<file path="src/rtl/mux_rr_arb_pkg.sv">
`default_nettype none
// ============================================================================
// Module      : mux_rr_arb_pkg
// Description : Shared constants and helpers for the registered N-channel
//               mux / round-robin arbiter.
// Revision    : 1.0 - initial release
// ============================================================================
package mux_rr_arb_pkg;

  localparam logic MODE_SEL = 1'b0;
  localparam logic MODE_RR  = 1'b1;

  // Wrap-around increment of a channel index: the last channel wraps to 0.
  function automatic int next_ptr(input int idx, input int ch);
    return (idx == ch - 1) ? 0 : idx + 1;
  endfunction

endpackage : mux_rr_arb_pkg
`default_nettype wire

</file>
<file path="src/rtl/mux_rr_arb_rr_pick.sv">
`default_nettype none
// ============================================================================
// Module      : rr_pick
// Description : Combinational rotating-priority search. Finds the first set
//               request starting at ptr and wrapping past CH-1 back to 0.
// Revision    : 1.0 - initial release
// ============================================================================
module rr_pick #(
  parameter int CH   = 4,
  parameter int SELW = $clog2(CH)
) (
  input  logic [CH-1:0]   req,
  input  logic [SELW-1:0] ptr,
  output logic [SELW-1:0] gnt_idx,
  output logic            gnt_any
);

  // Doubling the request vector turns the wrap-around search into a plain
  // shift followed by a lowest-bit-first priority encoder.
  logic [2*CH-1:0] w_dbl;
  logic [CH-1:0]   w_rot;

  assign w_dbl = {req, req};
  assign w_rot = CH'(w_dbl >> ptr);

  // Priority encode the rotated vector; descending loop lets the lowest
  // offset from ptr win, then the offset is mapped back to a channel index.
  always_comb begin
    gnt_any = 1'b0;
    gnt_idx = '0;
    for (int i = CH - 1; i >= 0; i--) begin
      if (w_rot[i]) begin
        gnt_any = 1'b1;
        gnt_idx = (int'(ptr) + i >= CH) ? SELW'(int'(ptr) + i - CH)
                                        : SELW'(int'(ptr) + i);
      end
    end
  end

endmodule : rr_pick
`default_nettype wire

</file>
<file path="src/rtl/mux_rr_arb.sv">
`default_nettype none
// ============================================================================
// Module      : mux_rr_arb
// Description : Registered CH-to-1 multiplexer with valid/ready handshake.
//               Fixed-select (SEL) or round-robin (RR) channel choice; one
//               cycle latency, full throughput when the consumer is ready.
// Revision    : 1.0 - initial release
// ============================================================================
module mux_rr_arb
  import mux_rr_arb_pkg::*;
#(
  parameter int N    = 32,
  parameter int CH   = 4,
  parameter int SELW = $clog2(CH)
) (
  input  logic            clk,
  input  logic            rst,
  input  logic            mode,
  input  logic [SELW-1:0] sel,
  input  logic [CH*N-1:0] di,
  input  logic [CH-1:0]   di_valid,
  output logic [CH-1:0]   di_ready,
  output logic [N-1:0]    dout,
  output logic            dout_valid,
  input  logic            dout_ready,
  output logic [SELW-1:0] dout_ch
);

  logic [N-1:0]    r_dout;
  logic            r_dout_valid;
  logic [SELW-1:0] r_dout_ch;
  logic [SELW-1:0] r_rr_ptr;
  logic            r_armed;     // low from reset until the first edge after it

  logic [SELW-1:0] w_rr_idx;
  logic            w_rr_any;
  logic            w_sel_any;
  logic [SELW-1:0] w_g;
  logic            w_gnt_any;
  logic            w_load;
  logic            w_xfer;

  rr_pick #(
    .CH   (CH),
    .SELW (SELW)
  ) u_rr_pick (
    .req     (di_valid),
    .ptr     (r_rr_ptr),
    .gnt_idx (w_rr_idx),
    .gnt_any (w_rr_any)
  );

  // SEL-mode grant exists only when sel names a real channel that is valid;
  // an out-of-range sel simply matches nothing.
  always_comb begin
    w_sel_any = 1'b0;
    for (int k = 0; k < CH; k++) begin
      if ((sel == SELW'(k)) && di_valid[k]) w_sel_any = 1'b1;
    end
  end

  assign w_g       = (mode == MODE_RR) ? w_rr_idx : sel;
  assign w_gnt_any = (mode == MODE_RR) ? w_rr_any : w_sel_any;
  assign w_load    = !r_dout_valid || dout_ready;
  // A grant implies di_valid[w_g], so a granted ready is always a transfer.
  assign w_xfer    = r_armed && w_load && w_gnt_any;

  for (genvar k = 0; k < CH; k++) begin : g_ready
    assign di_ready[k] = w_xfer && (w_g == SELW'(k));
  end

  // Output register, source index, round-robin pointer and post-reset arm flag.
  always_ff @(posedge clk or posedge rst) begin
    if (rst) begin
      r_dout       <= '0;
      r_dout_valid <= 1'b0;
      r_dout_ch    <= '0;
      r_rr_ptr     <= '0;
      r_armed      <= 1'b0;
    end else begin
      r_armed <= 1'b1;
      if (w_xfer) begin
        r_dout       <= di[w_g*N +: N];
        r_dout_ch    <= w_g;
        r_dout_valid <= 1'b1;
        if (mode == MODE_RR) r_rr_ptr <= SELW'(next_ptr(int'(w_g), CH));
      end else if (w_load) begin
        r_dout_valid <= 1'b0;
      end
    end
  end

  assign dout       = r_dout;
  assign dout_valid = r_dout_valid;
  assign dout_ch    = r_dout_ch;

endmodule : mux_rr_arb
`default_nettype wire

</file>
<file path="config.mk">
export PLATFORM = ihp-sg13g2
export DESIGN_NAME = mux_rr_arb
export DESIGN_NICKNAME = d
export VERILOG_FILES = /design/src/rtl/mux_rr_arb_pkg.sv /design/src/rtl/mux_rr_arb_rr_pick.sv /design/src/rtl/mux_rr_arb.sv
export SDC_FILE = /design/constraint.sdc
export NUM_CORES = 1
export LEC_CHECK = 0
export BUFFER_PORTS_ARGS = -buffer_cell sg13g2_buf_1
export CAP_MARGIN = 25
export CORE_MARGIN = 20
export CORE_UTILIZATION = 45
export DETAILED_ROUTE_END_ITERATION = 16
export PLACE_DENSITY_LB_ADDON = 0.05
export SYNTH_ARGS = -nofsm -noshare
export SYNTH_HDL_FRONTEND = slang
export SYNTH_HIERARCHICAL = 1
export SYNTH_SLANG_ARGS = --single-unit
export TNS_END_PERCENT = 1
</file>
<file path="constraint.sdc">
create_clock -name clk -period 1.7 [get_ports clk]
set_input_delay 0.255 -clock clk [delete_from_list [all_inputs] [get_ports clk]]
set_output_delay 0.255 -clock clk [all_outputs]
set_load 0.005 [all_outputs]
</file>
* Yosys cells after proc, flatten, opt, wreduce, memory -nomap -nowiden
Cells that the tools add are included.
Storage, ports and cells: register bits 38, output and inout port bits 39, word-level logic and storage cells 63
Operators by class: add/subtract/negate cells 8, order comparisons 4, equal/unequal tests 7, shifts and indexed selects 2, multiplexer cells 21, reductions and logical operators 16
Operators by type and width (number):
- $shiftx 128x8->32 | 1
- $mux 2 | 10
- $mux 1 | 11
- $logic_and 1x1->1 | 10
- $ge 3x3->1 const B | 3
- $eq 2x2->1 const B | 4
- $shr 8x2->4 | 1
- $sub 2x1->2 const B | 4
- $add 2x2->3 const B | 2
- $eq 2x1->1 const B | 3
- $logic_not 2->1 | 2
- $add 2x1->3 const B | 1
- $ge 2x3->1 const B | 1
- $add 2x1->2 const B | 1
- $reduce_and 2->1 | 1
- $reduce_bool 2->1 | 1
- $logic_not 1->1 | 1
- $logic_or 1x1->1 | 1

* Logic depth before layout (Yosys ltp)
Gate-level depths: netlist (run 1).
word-level depth 10, mapped depth 9, gate-level depth less buffers 7

* Modules after synthesis
The synthesis (run 1) kept the hierarchy.
By module, submodules not included:
- mux_rr_arb | instances 1, cells each 146, area each 4233.0 µm²
- rr_pick | instances 1, cells each 13, area each 130.6 µm²

* Least setup slack after synthesis (run 1)
OpenSTA, ideal clock, no wires.
kind input port to flip-flop, from input port di_valid[1], to register r_dout[0], in the netlist dout[0], library setup time 0.122 ns, arrival time 1.223 ns, required time 1.578 ns, slack 0.355 ns, stages 8, path through nor2b_2 a21oi_1 a221oi_1 a21o_1 buf_8 buf_8 mux4_1 mux2_1
On the way: word-level cells in the longest chain between the ends 7, elaborated cells on any way between the ends 17, those cells by class shift (2); mux (13); reduce/logical (2)
RTL lines:
- from (decl) | RTL line mux_rr_arb.sv:21 | input logic [CH-1:0] di_valid,
- $shr 8x2->4 * | RTL line mux_rr_arb_rr_pick.sv:24 | assign w_rot = CH'(w_dbl >> ptr);
- $mux 2 (3 in a row) | RTL line mux_rr_arb_rr_pick.sv:32 | if (w_rot[i]) begin
- $mux 2 * | RTL line mux_rr_arb_rr_pick.sv:32
- net w_rr_idx[0] | RTL line mux_rr_arb.sv:35 | logic [SELW-1:0] w_rr_idx;
- $mux 2 * | RTL line mux_rr_arb.sv:62 | assign w_g = (mode == MODE_RR) ? w_rr_idx : sel;
- $shiftx 128x8->32 * | RTL line mux_rr_arb.sv:83 | r_dout <= di[w_g*N +: N];
- to (signal assigned) | RTL line mux_rr_arb.sv:83
- to (decl) | RTL line mux_rr_arb.sv:29 | logic [N-1:0] r_dout;
The timed path passes the listed nets; every way through them passes the cells marked *. A chain may end at the register's enable or synchronous reset.

* Worst setup path in the final report (run 1)
from register r_rr_ptr[1], to output port di_ready[3]
On the way: word-level cells in the longest chain between the ends 10, elaborated cells on any way between the ends 29, those cells by class add/sub (7); order compare (4); eq/ne (1); shift (1); mux (14); reduce/logical (2)
RTL lines:
- from (decl) | RTL line mux_rr_arb.sv:32 | logic [SELW-1:0] r_rr_ptr;
- from (signal assigned) | RTL line mux_rr_arb.sv:86 | if (mode == MODE_RR) r_rr_ptr <= SELW'(next_ptr(int'(w_g), CH));
- $add 2x2->3 | RTL line mux_rr_arb_rr_pick.sv:34 | gnt_idx = (int'(ptr) + i >= CH) ? SELW'(int'(ptr) + i - CH)
- $ge 3x3->1 | RTL line mux_rr_arb_rr_pick.sv:34
- $mux 2 | RTL line mux_rr_arb_rr_pick.sv:34
- $mux 2 (3 in a row) | RTL line mux_rr_arb_rr_pick.sv:32
- $mux 2 * | RTL line mux_rr_arb_rr_pick.sv:32
- net w_rr_idx[0] | RTL line mux_rr_arb.sv:35
- $mux 2 * | RTL line mux_rr_arb.sv:62
- $eq 2x2->1 * | RTL line mux_rr_arb.sv:69 | assign di_ready[k] = w_xfer && (w_g == SELW'(k));
- $logic_and 1x1->1 * | RTL line mux_rr_arb.sv:69
- to (decl) | RTL line mux_rr_arb.sv:22 | output logic [CH-1:0] di_ready,
Marks and branches as above.

==> results of run 1 <==
[routing by layer]
metal	GRT usage	up-vias	wire length, microns
Metal5	0	-	0
Metal2	0.213	901	6610
Metal4	0	0	113
Metal3	0.128	31	5110
Metal1	-	1097	-
[sequential cells by signal, summed over array words and instances (netlist names)]
register,cells
r_armed,1
r_rr_ptr,2
dout_valid,1
dout_ch,2
dout,32
[placed cells by master, fill, tap and decap left out]
cell,n
buf_1,190
dfrbpq_1,38
mux4_1,32
mux2_1,31
buf_4,17
nand2_1,8
mux2_2,5
inv_1,5
nor2b_1,4
o21ai_1,3
a21oi_1,3
a221oi_1,3
buf_2,3
a21o_1,2
nand2b_1,2
nor2b_2,2
nor3_1,2
and2_1,2
buf_8,2
nor2_1,1
a22oi_1,1
a21oi_2,1
nand4_1,1
xnor2_1,1
tiehi,1
or4_2,1
[per-stage QoR]
step	instances	setup slack, ns	hold slack (ns)	utilization
after floorplan	159	0.355	0.283	-
after global placement	350	0.0807	0.306	0.617
after detailed placement	350	0.0491	0.308	0.617
after CTS	361	0.187	0.264	0.632
after global routing	361	0.0849	0.277	0.632
final	361	0.211	0.266	0.632
[worst max-delay path: stages (launching register included)]
cell and delay, ns:
dfrbpq_1 0.21, nand2_1 0.07, a21oi_1 0.08, a221oi_1 0.13, a21o_1 0.18, buf_4 0.16
and2_1 0.10, buf_1 0.07
[kinds of logic after synthesis]
kind of cell    count (synthesis)  synth area share
xor+xnor                        1           0.00333
compound gates                 13            0.0341
mux                            68             0.431
simple gates                   23            0.0478
buf+inv                        15            0.0553
flops                          38             0.427
other cells                     1           0.00166
[worst max-delay path by stage]
stage | startpoint | end | slack [ns]
finish | r_rr_ptr[1]$_DFFE_PP0P_ | di_ready[3] | 0.21
global route | r_rr_ptr[1]$_DFFE_PP0P_ | di_ready[3] | 0.08
CTS | r_rr_ptr[1]$_DFFE_PP0P_ | di_ready[3] | 0.19
detailed placement | di_valid[1] | dout[20]$_DFFE_PP0P_ | 0.05
global placement | di_valid[1] | dout[12]$_DFFE_PP0P_ | 0.08
floorplan | di_valid[1] | dout[0]$_DFFE_PP0P_ | 0.36
[where the power goes]
part	internal [W]	switching, W	total [W]
registers	0.00159	0.0000952	0.00169
clock network	0.000197	0.000192	0.000390
logic	0.000564	0.000327	0.000892
total	0.00236	0.000615	0.00297
[final cells by class]
type,count,area share
Multi-Input combinational cell,105,0.385
Sequential cell,38,0.318
Timing Repair Buffer,203,0.268
Clock buffer,9,0.0223
Inverter,3,0.00279
Clock inverter,2,0.00186
Tie cell,1,0.00124
==> impl_metrics.csv, run 1 <==
group,metric,value,unit
status,status,"finished clean",
floorplan,die_h,138,microns
synthesis,synthTopCellsByCount,"38 x dfrbpq_1, 32 x mux4_1, 31 x mux2_1",
layout,final_design_area_no_fill,5850,sq um
floorplan,taps,0,
clocking,cts_setup_buffers,0,
clocking,cts_buffers,9,
global_routing,grt_max_degree,9,
layout,syn2layout_area_growth,34.1,%
synthesis,synthTopCellsByArea,"dfrbpq_1 43%, mux4_1 28%, mux2_1 13%",
synthesis,seq_area_frac_synth,0.427,
layout,final_layout_size_suffix_gt1_frac,0.0859,
timing,final_max_slew_viol_count,0,
floorplan,start_util,0.472,
clocking,ctsLongestPathBuffers,2,
global_routing,grt_util_all_layers,0.0826,
placement,io_buffers,176,
worst_hold_path,min_path_cells,3,
worst_setup_path,reg2reg_from,"r_rr_ptr[1]$_DFFE_PP0P_",
placement,placed_area,5710,sq um
global_routing,antenna_found_initial,0,
global_routing,grt_first_pass_wirelength,16900,microns
timing,rsz0062_at_grt,"no",
job,maxCapViolCount,0,
timing,period_minus_slack,1.49,ns
synthesis,synth.distinct_cells,24,
worst_hold_path,whs_endpoint,"dout_valid$_DFFE_PP0P_",
synthesis,synth_area_leader_cell,"dfrbpq_1",
layout,regArea,1860,sq um
routing,vias,2029,
floorplan,fp.dieW,138,microns
timing,period_share,0.876,
clocking,clock_sinks,38,
worst_setup_path,critPathRequiredTime,1.44,ns
placement,gp_congestion,0.601,
clocking,clock_latency,0.22,ns
routing,drc,0,
worst_setup_path,criticalPathCategory,"reg -> out",
timing,drv_fanout,0,
clocking,clkSlewWorstSetupHoldPaths,0.04,ns
floorplan,ios,177,
synthesis,synth-seq-cells,38,
floorplan,row_count,25,
timing,slew_headroom,0.908,
timing,max_freq,672,MHz
worst_setup_path,reg2reg_to,"dout[20]$_DFFE_PP0P_",
clocking,cts_tree,"built",
worst_hold_path,min-delay-start,"dout_ready",
routing,wl_per_cell,32.8,microns
timing,skew,0.00452,ns
worst_setup_path,rr_worst_depth,8,
routing,drt_iter0_drc,81,
worst_hold_path,min_path_type,"in -> reg",
timing,setup_tns,0,ns
clocking,root_buffer,"buf_4",
placement,dp_hpwl,10500,microns
worst_setup_path,r2r_slack,0.27,ns
synthesis,netlist_area,4360,sq um
worst_setup_path,cp_max_fo,8,
worst_setup_path,arrival,1.23,ns
layout,final_nets,499,
synthesis,yosysWarningCount,4,
floorplan,die_area,19200,sq um
power_and_ir_drop,power_density,508,nW/um^2
routing,final_antenna_net_count,0,
timing,tightest_slew,0.230,ns
global_routing,grt.overflow.total,0,
clocking,htreeDepth,3,
worst_setup_path,cp-start-kind,"register",
synthesis,syn_inst,159,
floorplan,core_area,9250,sq um
power_and_ir_drop,power,0.00297,W
synthesis,ys.flop_type,"dfrbpq_1",
synthesis,syn_area_per_cell,27.4,sq um
layout,multiInputGateArea,2250,sq um
synthesis,yosysMostFrequentCell,"dfrbpq_1",
clocking,cts_resized,0,
synthesis,syn-num-nets,297,
layout,antenna_cells,0,
routing,drt-pass1-iter-count,5,
timing,setup_viol,0,
timing,final_hold_viol_count,0,
worst_setup_path,end_kind,"output port",
power_and_ir_drop,p_leak,250,nW
synthesis,synth_top_area_frac,0.427,
global_routing,grt_pass1_vias,2231,
routing,wirelength,11800,microns
layout,nFillCells,463,
power_and_ir_drop,ir_drop,5.12,mV
clocking,cts_hold_buffers,0,
routing,vias_per_cell,5.62,
Power figures use the tool's default switching activity.
==> inputs of run 2 (changes only) <==
--- a/config.mk
+++ b/config.mk
@@ -6,13 +6,12 @@
 export NUM_CORES = 1
 export LEC_CHECK = 0
 export BUFFER_PORTS_ARGS = -buffer_cell sg13g2_buf_1
-export CAP_MARGIN = 25
+export CAP_MARGIN = 10
 export CORE_MARGIN = 20
-export CORE_UTILIZATION = 45
+export CORE_UTILIZATION = 44
 export DETAILED_ROUTE_END_ITERATION = 16
 export PLACE_DENSITY_LB_ADDON = 0.05
 export SYNTH_ARGS = -nofsm -noshare
 export SYNTH_HDL_FRONTEND = slang
-export SYNTH_HIERARCHICAL = 1
 export SYNTH_SLANG_ARGS = --single-unit
 export TNS_END_PERCENT = 1
==> impl_metrics.csv, run 2 <==
group,metric,value,unit
worst_hold_path,whs_endpoint,"dout_valid$_DFFE_PP0P_",
layout,syn2layout_area_growth,37.7,%
synthesis,synth-seq-cells,38,
worst_setup_path,crit_slowest_cell,"mux4_1",
worst_setup_path,cp_num_buf_inv,3,
floorplan,core_area,9250,sq um
synthesis,synth_area_leader_cell,"dfrbpq_1",
timing,setup_viol,0,
synthesis,yosysMostFrequentCell,"dfrbpq_1",
routing,final_antenna_net_count,0,
clocking,cts_buffers,9,
worst_hold_path,min_path_type,"in -> reg",
power_and_ir_drop,power_frac_comb,0.337,
synthesis,synth_top_area_frac,0.438,
clocking,htreeDepth,3,
timing,slew_headroom,0.898,
timing,period_minus_slack,1.57,ns
floorplan,row_count,25,
floorplan,die_h,138,microns
job,maxCapViolCount,0,
clocking,clkSlewWorstSetupHoldPaths,0.04,ns
clocking,ctsLongestPathBuffers,2,
global_routing,grt_first_pass_wirelength,16700,microns
placement,place_ws,0.0699,ns
routing,drc,0,
worst_setup_path,criticalPathCategory,"reg -> reg",
worst_setup_path,cp-start-kind,"register",
worst_hold_path,min-delay-start,"dout_ready",
timing,final_hold_viol_count,0,
worst_setup_path,max_stage_delay,0.24,ns
routing,wl_per_cell,31.9,microns
synthesis,syn_area_per_cell,26.4,sq um
timing,rsz0062_at_grt,"no",
synthesis,synthTopCellsByCount,"38 x dfrbpq_1, 33 x mux2_1, 33 x mux4_1",
layout,final_nets,503,
worst_setup_path,cp_max_fo,7,
clocking,cts_tree,"built",
synthesis,ys.flop_type,"dfrbpq_1",
worst_setup_path,crit_family,"buffers and inverters",
clocking,clock_sinks,38,
floorplan,die_area,19100,sq um
power_and_ir_drop,p_sw_frac,0.219,
routing,drt_iter0_drc,93,
placement,dp_hpwl,10300,microns
timing,layout_setup_ws,0.126,ns
worst_setup_path,end_kind,"register",
global_routing,grt_max_degree,9,
worst_setup_path,reg2reg_to,"dout[31]$_DFFE_PP0P_",
timing,setup_tns,0,ns
timing,skew,0.00449,ns
timing,final_max_slew_viol_count,0,
synthesis,synthTopCellsByArea,"dfrbpq_1 44%, mux4_1 30%, mux2_1 14%",
layout,largest_reg_flops,32,
placement,gp_congestion,0.604,
synthesis,synth.distinct_cells,21,
worst_setup_path,crit_path_frequent_cell,"o21ai_1",
power_and_ir_drop,p_int,0.00253,W
worst_setup_path,reg2reg_from,"r_rr_ptr[1]$_DFFE_PP0P_",
routing,drt-pass1-iter-count,4,
floorplan,start_util,0.460,
floorplan,fp.dieW,138,microns
clocking,cts_hold_buffers,0,
global_routing,grt_util_all_layers,0.0806,
floorplan,ios,177,
power_and_ir_drop,p_seq_frac,0.540,
timing,drv_fanout,0,
worst_setup_path,r2r_slack,0.13,ns
power_and_ir_drop,power_frac_clock,0.122,
power_and_ir_drop,p_leak,249,nW
worst_setup_path,critPathRequiredTime,1.81,ns
clocking,root_buffer,"buf_4",
worst_setup_path,arrival,1.68,ns
routing,vias,2034,
timing,max_freq,635,MHz
power_and_ir_drop,ir_drop,4.61,mV
layout,final_layout_size_suffix_gt1_frac,0.0658,
routing,wirelength,11600,microns
power_and_ir_drop,power_density,554,nW/um^2
layout,antenna_cells,0,
layout,nFillCells,465,
synthesis,syn_inst,161,
status,status,"finished clean",
layout,final_common_cell,"buf_1",
global_routing,antenna_found_initial,0,
placement,io_buffers,176,
layout,final_cell_mix,"191 x buf_1, 37 x dfrbpq_1, 33 x mux4_1, 33 x mux2_1",
global_routing,grt_pass1_vias,2208,
global_routing,grt.overflow.total,0,
floorplan,taps,0,
routing,vias_per_cell,5.57,
power_and_ir_drop,switchingPower,0.000711,W
synthesis,syn-num-nets,299,
timing,tightest_slew,0.255,ns
clocking,clock_latency,0.22,ns
worst_hold_path,min_path_cells,3,
synthesis,netlist_area,4250,sq um
worst_setup_path,rr_worst_depth,9,
synthesis,yosysWarningCount,1,
synthesis,seq_area_frac_synth,0.438,
worst_setup_path,cp_cell_sequence,"nand2b_1 > o21ai_1 > o21ai_1 > o21ai_1 > buf_8 > buf_2 > buf_2 > mux4_1 > mux2_1",
timing,period_share,0.926,
==> run 2: cell types whose count changed in the layout (fill, tap and decap cells not counted), sizes merged, moves of 2 or more <==
cell    previous run  this run
a21o               2         0
a221oi             3         0
and2               2         0
buf              212       214
mux2              36        33
nand2              8         6
nand2b             2         4
nor2               1         3
nor2b              6         3
o21ai              3         9
or2                0         2
==> run 2: how the worst max path moves through the flow <==
stage | start | endpoint | depth (start not counted)
after floorplan | di_valid[2] | dout[0]$_DFFE_PP0P_ | 8
after global placement | di_valid[1] | dout[27]$_DFFE_PP0P_ | 9
after detailed placement | di_valid[0] | dout[31]$_DFFE_PP0P_ | 9
after CTS | r_rr_ptr[1]$_DFFE_PP0P_ | di_ready[2] | 8
after global routing | r_rr_ptr[0]$_DFFE_PP0P_ | di_ready[2] | 8
final | r_rr_ptr[1]$_DFFE_PP0P_ | dout[31]$_DFFE_PP0P_ | 9
==> run 2: per-layer routing <==
metal | part of all wire | GRT usage | routed length, microns
Metal4 | 0.0012 | 0 | 14
Metal2 | 0.57 | 0.213 | 6660
Metal3 | 0.43 | 0.121 | 4970
Metal5 | 0 | 0 | 0
==> run 2: final cells by class <==
type                            count  area, sq um  area share
Clock buffer                        9          131      0.0223
Clock inverter                      2         10.9     0.00186
Inverter                            4         21.8     0.00372
Multi-Input combinational cell    106         2220       0.379
Sequential cell                    38         1860       0.318
Tie cell                            1         7.26     0.00124
Timing Repair Buffer              205         1600       0.273
==> run 2: kinds of logic (layout without fill, tap and decap cells) <==
logic type / Yosys count / count (layout) / share of synthesized area
AO/OA/AOI/OAI: 14 / 14 / 0.0299
XOR/XNOR: 1 / 1 / 0.00341
buffers and inverters: 16 / 220 / 0.0384
flip-flops: 38 / 38 / 0.438
other: 1 / 1 / 0.00171
multiplexers: 66 / 66 / 0.436
AND/OR/NAND/NOR: 25 / 25 / 0.0529
==> run 2: power groups by stage <==
stage / Clock [W] / Combinational, W / Sequential [W]
after floorplan: 0 / 0.000690 / 0.00176
after global placement: 0 / 0.00108 / 0.00177
after detailed placement: 0 / 0.00111 / 0.00177
after CTS: 0.000407 / 0.00110 / 0.00176
after global routing: 0.000437 / 0.00118 / 0.00178
final: 0.000397 / 0.00109 / 0.00175
==> run 2: through the flow <==
stage	hold WS [ns]	std cells	power [W]	cell area, sq um	utilization
after floorplan	0.270	161	0.00245	4250	-
after global placement	0.272	351	0.00285	5690	0.615
after detailed placement	0.290	351	0.00287	5690	0.615
after CTS	0.223	362	0.00327	5830	0.630
after global routing	0.227	365	0.00340	5860	0.633
final	0.230	365	0.00325	5860	0.633
==> run 2: timing repair <==
item,in CTS,in global routing
endpoints found under the setup margin,0,2
setup buffers,0,3
resized for setup,0,1
==> run 2: worst reg2reg max path, stage by stage (launching register included) <==
cell and delay, ns:
dfrbpq_2 0.22, nand2b_1 0.09, o21ai_1 0.12, o21ai_1 0.08, o21ai_1 0.20, buf_8 0.14
buf_2 0.12, buf_2 0.15, mux4_1 0.24, mux2_1 0.11
==> inputs of run 3 (changes only) <==
==> constraint.sdc (replaced) <==
create_clock -name clk -period 1.8 [get_ports clk]
set_input_delay 0.27 -clock clk [delete_from_list [all_inputs] [get_ports clk]]
set_output_delay 0.27 -clock clk [all_outputs]
set_load 0.005 [all_outputs]
==> impl_metrics.csv, run 3 (same netlist as run 2, synthesis figures left out) <==
group,metric,value,unit
worst_setup_path,reg2reg_from,"r_rr_ptr[1]$_DFFE_PP0P_",
global_routing,grt_first_pass_wirelength,16700,microns
clocking,ctsLongestPathBuffers,2,
worst_setup_path,rr_worst_depth,8,
worst_hold_path,min_path_type,"in -> reg",
power_and_ir_drop,p_int,0.00239,W
timing,drv_fanout,0,
timing,whs,0.236,ns
clocking,clock_sinks,38,
layout,final_design_area_no_fill,5850,sq um
worst_setup_path,r2r_slack,0.27,ns
timing,skew,0.00562,ns
clocking,root_buffer,"buf_4",
global_routing,grt_max_degree,9,
worst_setup_path,end_kind,"output port",
timing,final_max_slew_viol_count,0,
placement,dp_hpwl,10200,microns
timing,period_minus_slack,1.62,ns
layout,syn2layout_area_growth,37.4,%
clocking,cts_setup_buffers,0,
worst_setup_path,cp-start-kind,"register",
timing,period_share,0.899,
layout,largest_reg_flops,32,
power_and_ir_drop,power_density,521,nW/um^2
global_routing,antenna_found_initial,0,
routing,wirelength,11500,microns
worst_hold_path,whs_endpoint,"dout_valid$_DFFE_PP0P_",
timing,final_hold_viol_count,0,
timing,tightest_slew,0.498,ns
floorplan,die_h,138,microns
clocking,cts_hold_buffers,0,
timing,setup_tns,0,ns
timing,rsz0062_at_grt,"no",
routing,vias,1924,
power_and_ir_drop,ir_drop,4.63,mV
layout,final_nets,503,
layout,final_core_util,0.632,
worst_hold_path,min_path_cells,3,
worst_setup_path,reg2reg_to,"dout[2]$_DFFE_PP0P_",
job,maxCapViolCount,0,
timing,max_freq,618,MHz
worst_setup_path,critPathRequiredTime,1.53,ns
power_and_ir_drop,p_seq_frac,0.542,
power_and_ir_drop,p_leak,247,nW
routing,wl_per_cell,31.4,microns
clocking,clock_latency,0.22,ns
global_routing,grt.overflow.total,0,
clocking,cts_resized,0,
clocking,cts_buffers,9,
floorplan,row_count,25,
worst_setup_path,arrival,1.35,ns
routing,drt_iter0_drc,127,
clocking,clkSlewWorstSetupHoldPaths,0.04,ns
layout,final_cell_mix,"191 x buf_1, 38 x dfrbpq_1, 33 x mux4_1, 33 x mux2_1, 13 x buf_4",
worst_setup_path,criticalPathCategory,"reg -> out",
floorplan,die_area,19100,sq um
floorplan,taps,0,
timing,slew_headroom,0.801,
placement,io_buffers,176,
power_and_ir_drop,p_sw_frac,0.217,
routing,drt-pass1-iter-count,4,
clocking,htreeDepth,3,
power_and_ir_drop,switchingPower,0.000660,W
floorplan,core_area,9250,sq um
placement,gp_congestion,0.603,
routing,final_antenna_net_count,0,
placement,placed_area,5710,sq um
timing,setup_viol,0,
clocking,cts_tree,"built",
layout,antenna_cells,0,
worst_hold_path,min-delay-start,"dout_ready",
floorplan,start_util,0.460,
layout,final_common_cell,"buf_1",
power_and_ir_drop,power_frac_comb,0.334,
layout,final_layout_size_suffix_gt1_frac,0.0630,
global_routing,grt_pass1_vias,2151,
global_routing,grt_util_all_layers,0.0809,
power_and_ir_drop,power_frac_clock,0.123,
routing,drc,0,
floorplan,ios,177,
worst_setup_path,cp_max_fo,7,
status,status,"finished clean",
floorplan,fp.dieW,138,microns
routing,vias_per_cell,5.27,
## run 3: cell types whose count changed in the layout (fill, tap and decap cells not counted)
cell      before  now
dfrbpq_1      37   38
buf_4          9   13
dfrbpq_2       1    0
buf_8          6    4
buf_2          8    6
## run 3: how the worst max path moves through the flow
stage                                        from              endpoint  slack (ns)  cells past startpoint
after floorplan                       di_valid[2]   dout[0]$_DFFE_PP0P_        0.45                      8
after global placement                     sel[0]  dout[27]$_DFFE_PP0P_        0.16                      6
after detailed placement              di_valid[1]   dout[2]$_DFFE_PP0P_        0.11                      6
after CTS                 r_rr_ptr[1]$_DFFE_PP0P_           di_ready[0]        0.16                      8
after global routing      r_rr_ptr[1]$_DFFE_PP0P_           di_ready[2]        0.03                      8
final                     r_rr_ptr[1]$_DFFE_PP0P_           di_ready[0]        0.18                      8
## run 3: metrics by stage
stage | power [W] | std cells | setup WS (ns)
floorplan | 0.00231 | 161 | 0.451
CTS | 0.00308 | 365 | 0.162
detailed placement | 0.00271 | 354 | 0.114
global route | 0.00320 | 365 | 0.0277
finish | 0.00305 | 365 | 0.182
global placement | 0.00269 | 354 | 0.158
## run 3: worst max-delay path, cell delays in order (launching register included)
cell and delay, ns:
dfrbpq_1 0.24, nand2b_1 0.11, o21ai_1 0.12, o21ai_1 0.08, o21ai_1 0.16, buf_8 0.14
buf_8 0.09, nor2b_1 0.09, buf_1 0.09
## run 3: power by group through the flow
stage / logic, W / clock network, W / registers [W]
after detailed placement: 0.00104 / 0 / 0.00167
final: 0.00102 / 0.000376 / 0.00165
after floorplan: 0.000652 / 0 / 0.00166
after CTS: 0.00104 / 0.000387 / 0.00166
after global placement: 0.00103 / 0 / 0.00166
after global routing: 0.00110 / 0.000417 / 0.00168
## run 3: final cells by class
| cell class | instances | area (sq um) |
|---|---|---|
| Fill cell | 476 | 3410 |
| Multi-Input combinational cell | 106 | 2220 |
| Sequential cell | 38 | 1860 |
| Timing Repair Buffer | 205 | 1590 |
| Clock buffer | 9 | 131 |
| Inverter | 4 | 21.8 |
| Clock inverter | 2 | 10.9 |
| Tie cell | 1 | 7.26 |
## run 3: layer usage
| layer | wire [microns] | up-vias | GRT usage |
|---|---|---|---|
| Metal1 | - | 1106 | - |
| Metal2 | 6560 | 796 | 0.217 |
| Metal3 | 4750 | 22 | 0.119 |
| Metal4 | 162 | 0 | 0 |
| Metal5 | 0 | - | 0 |
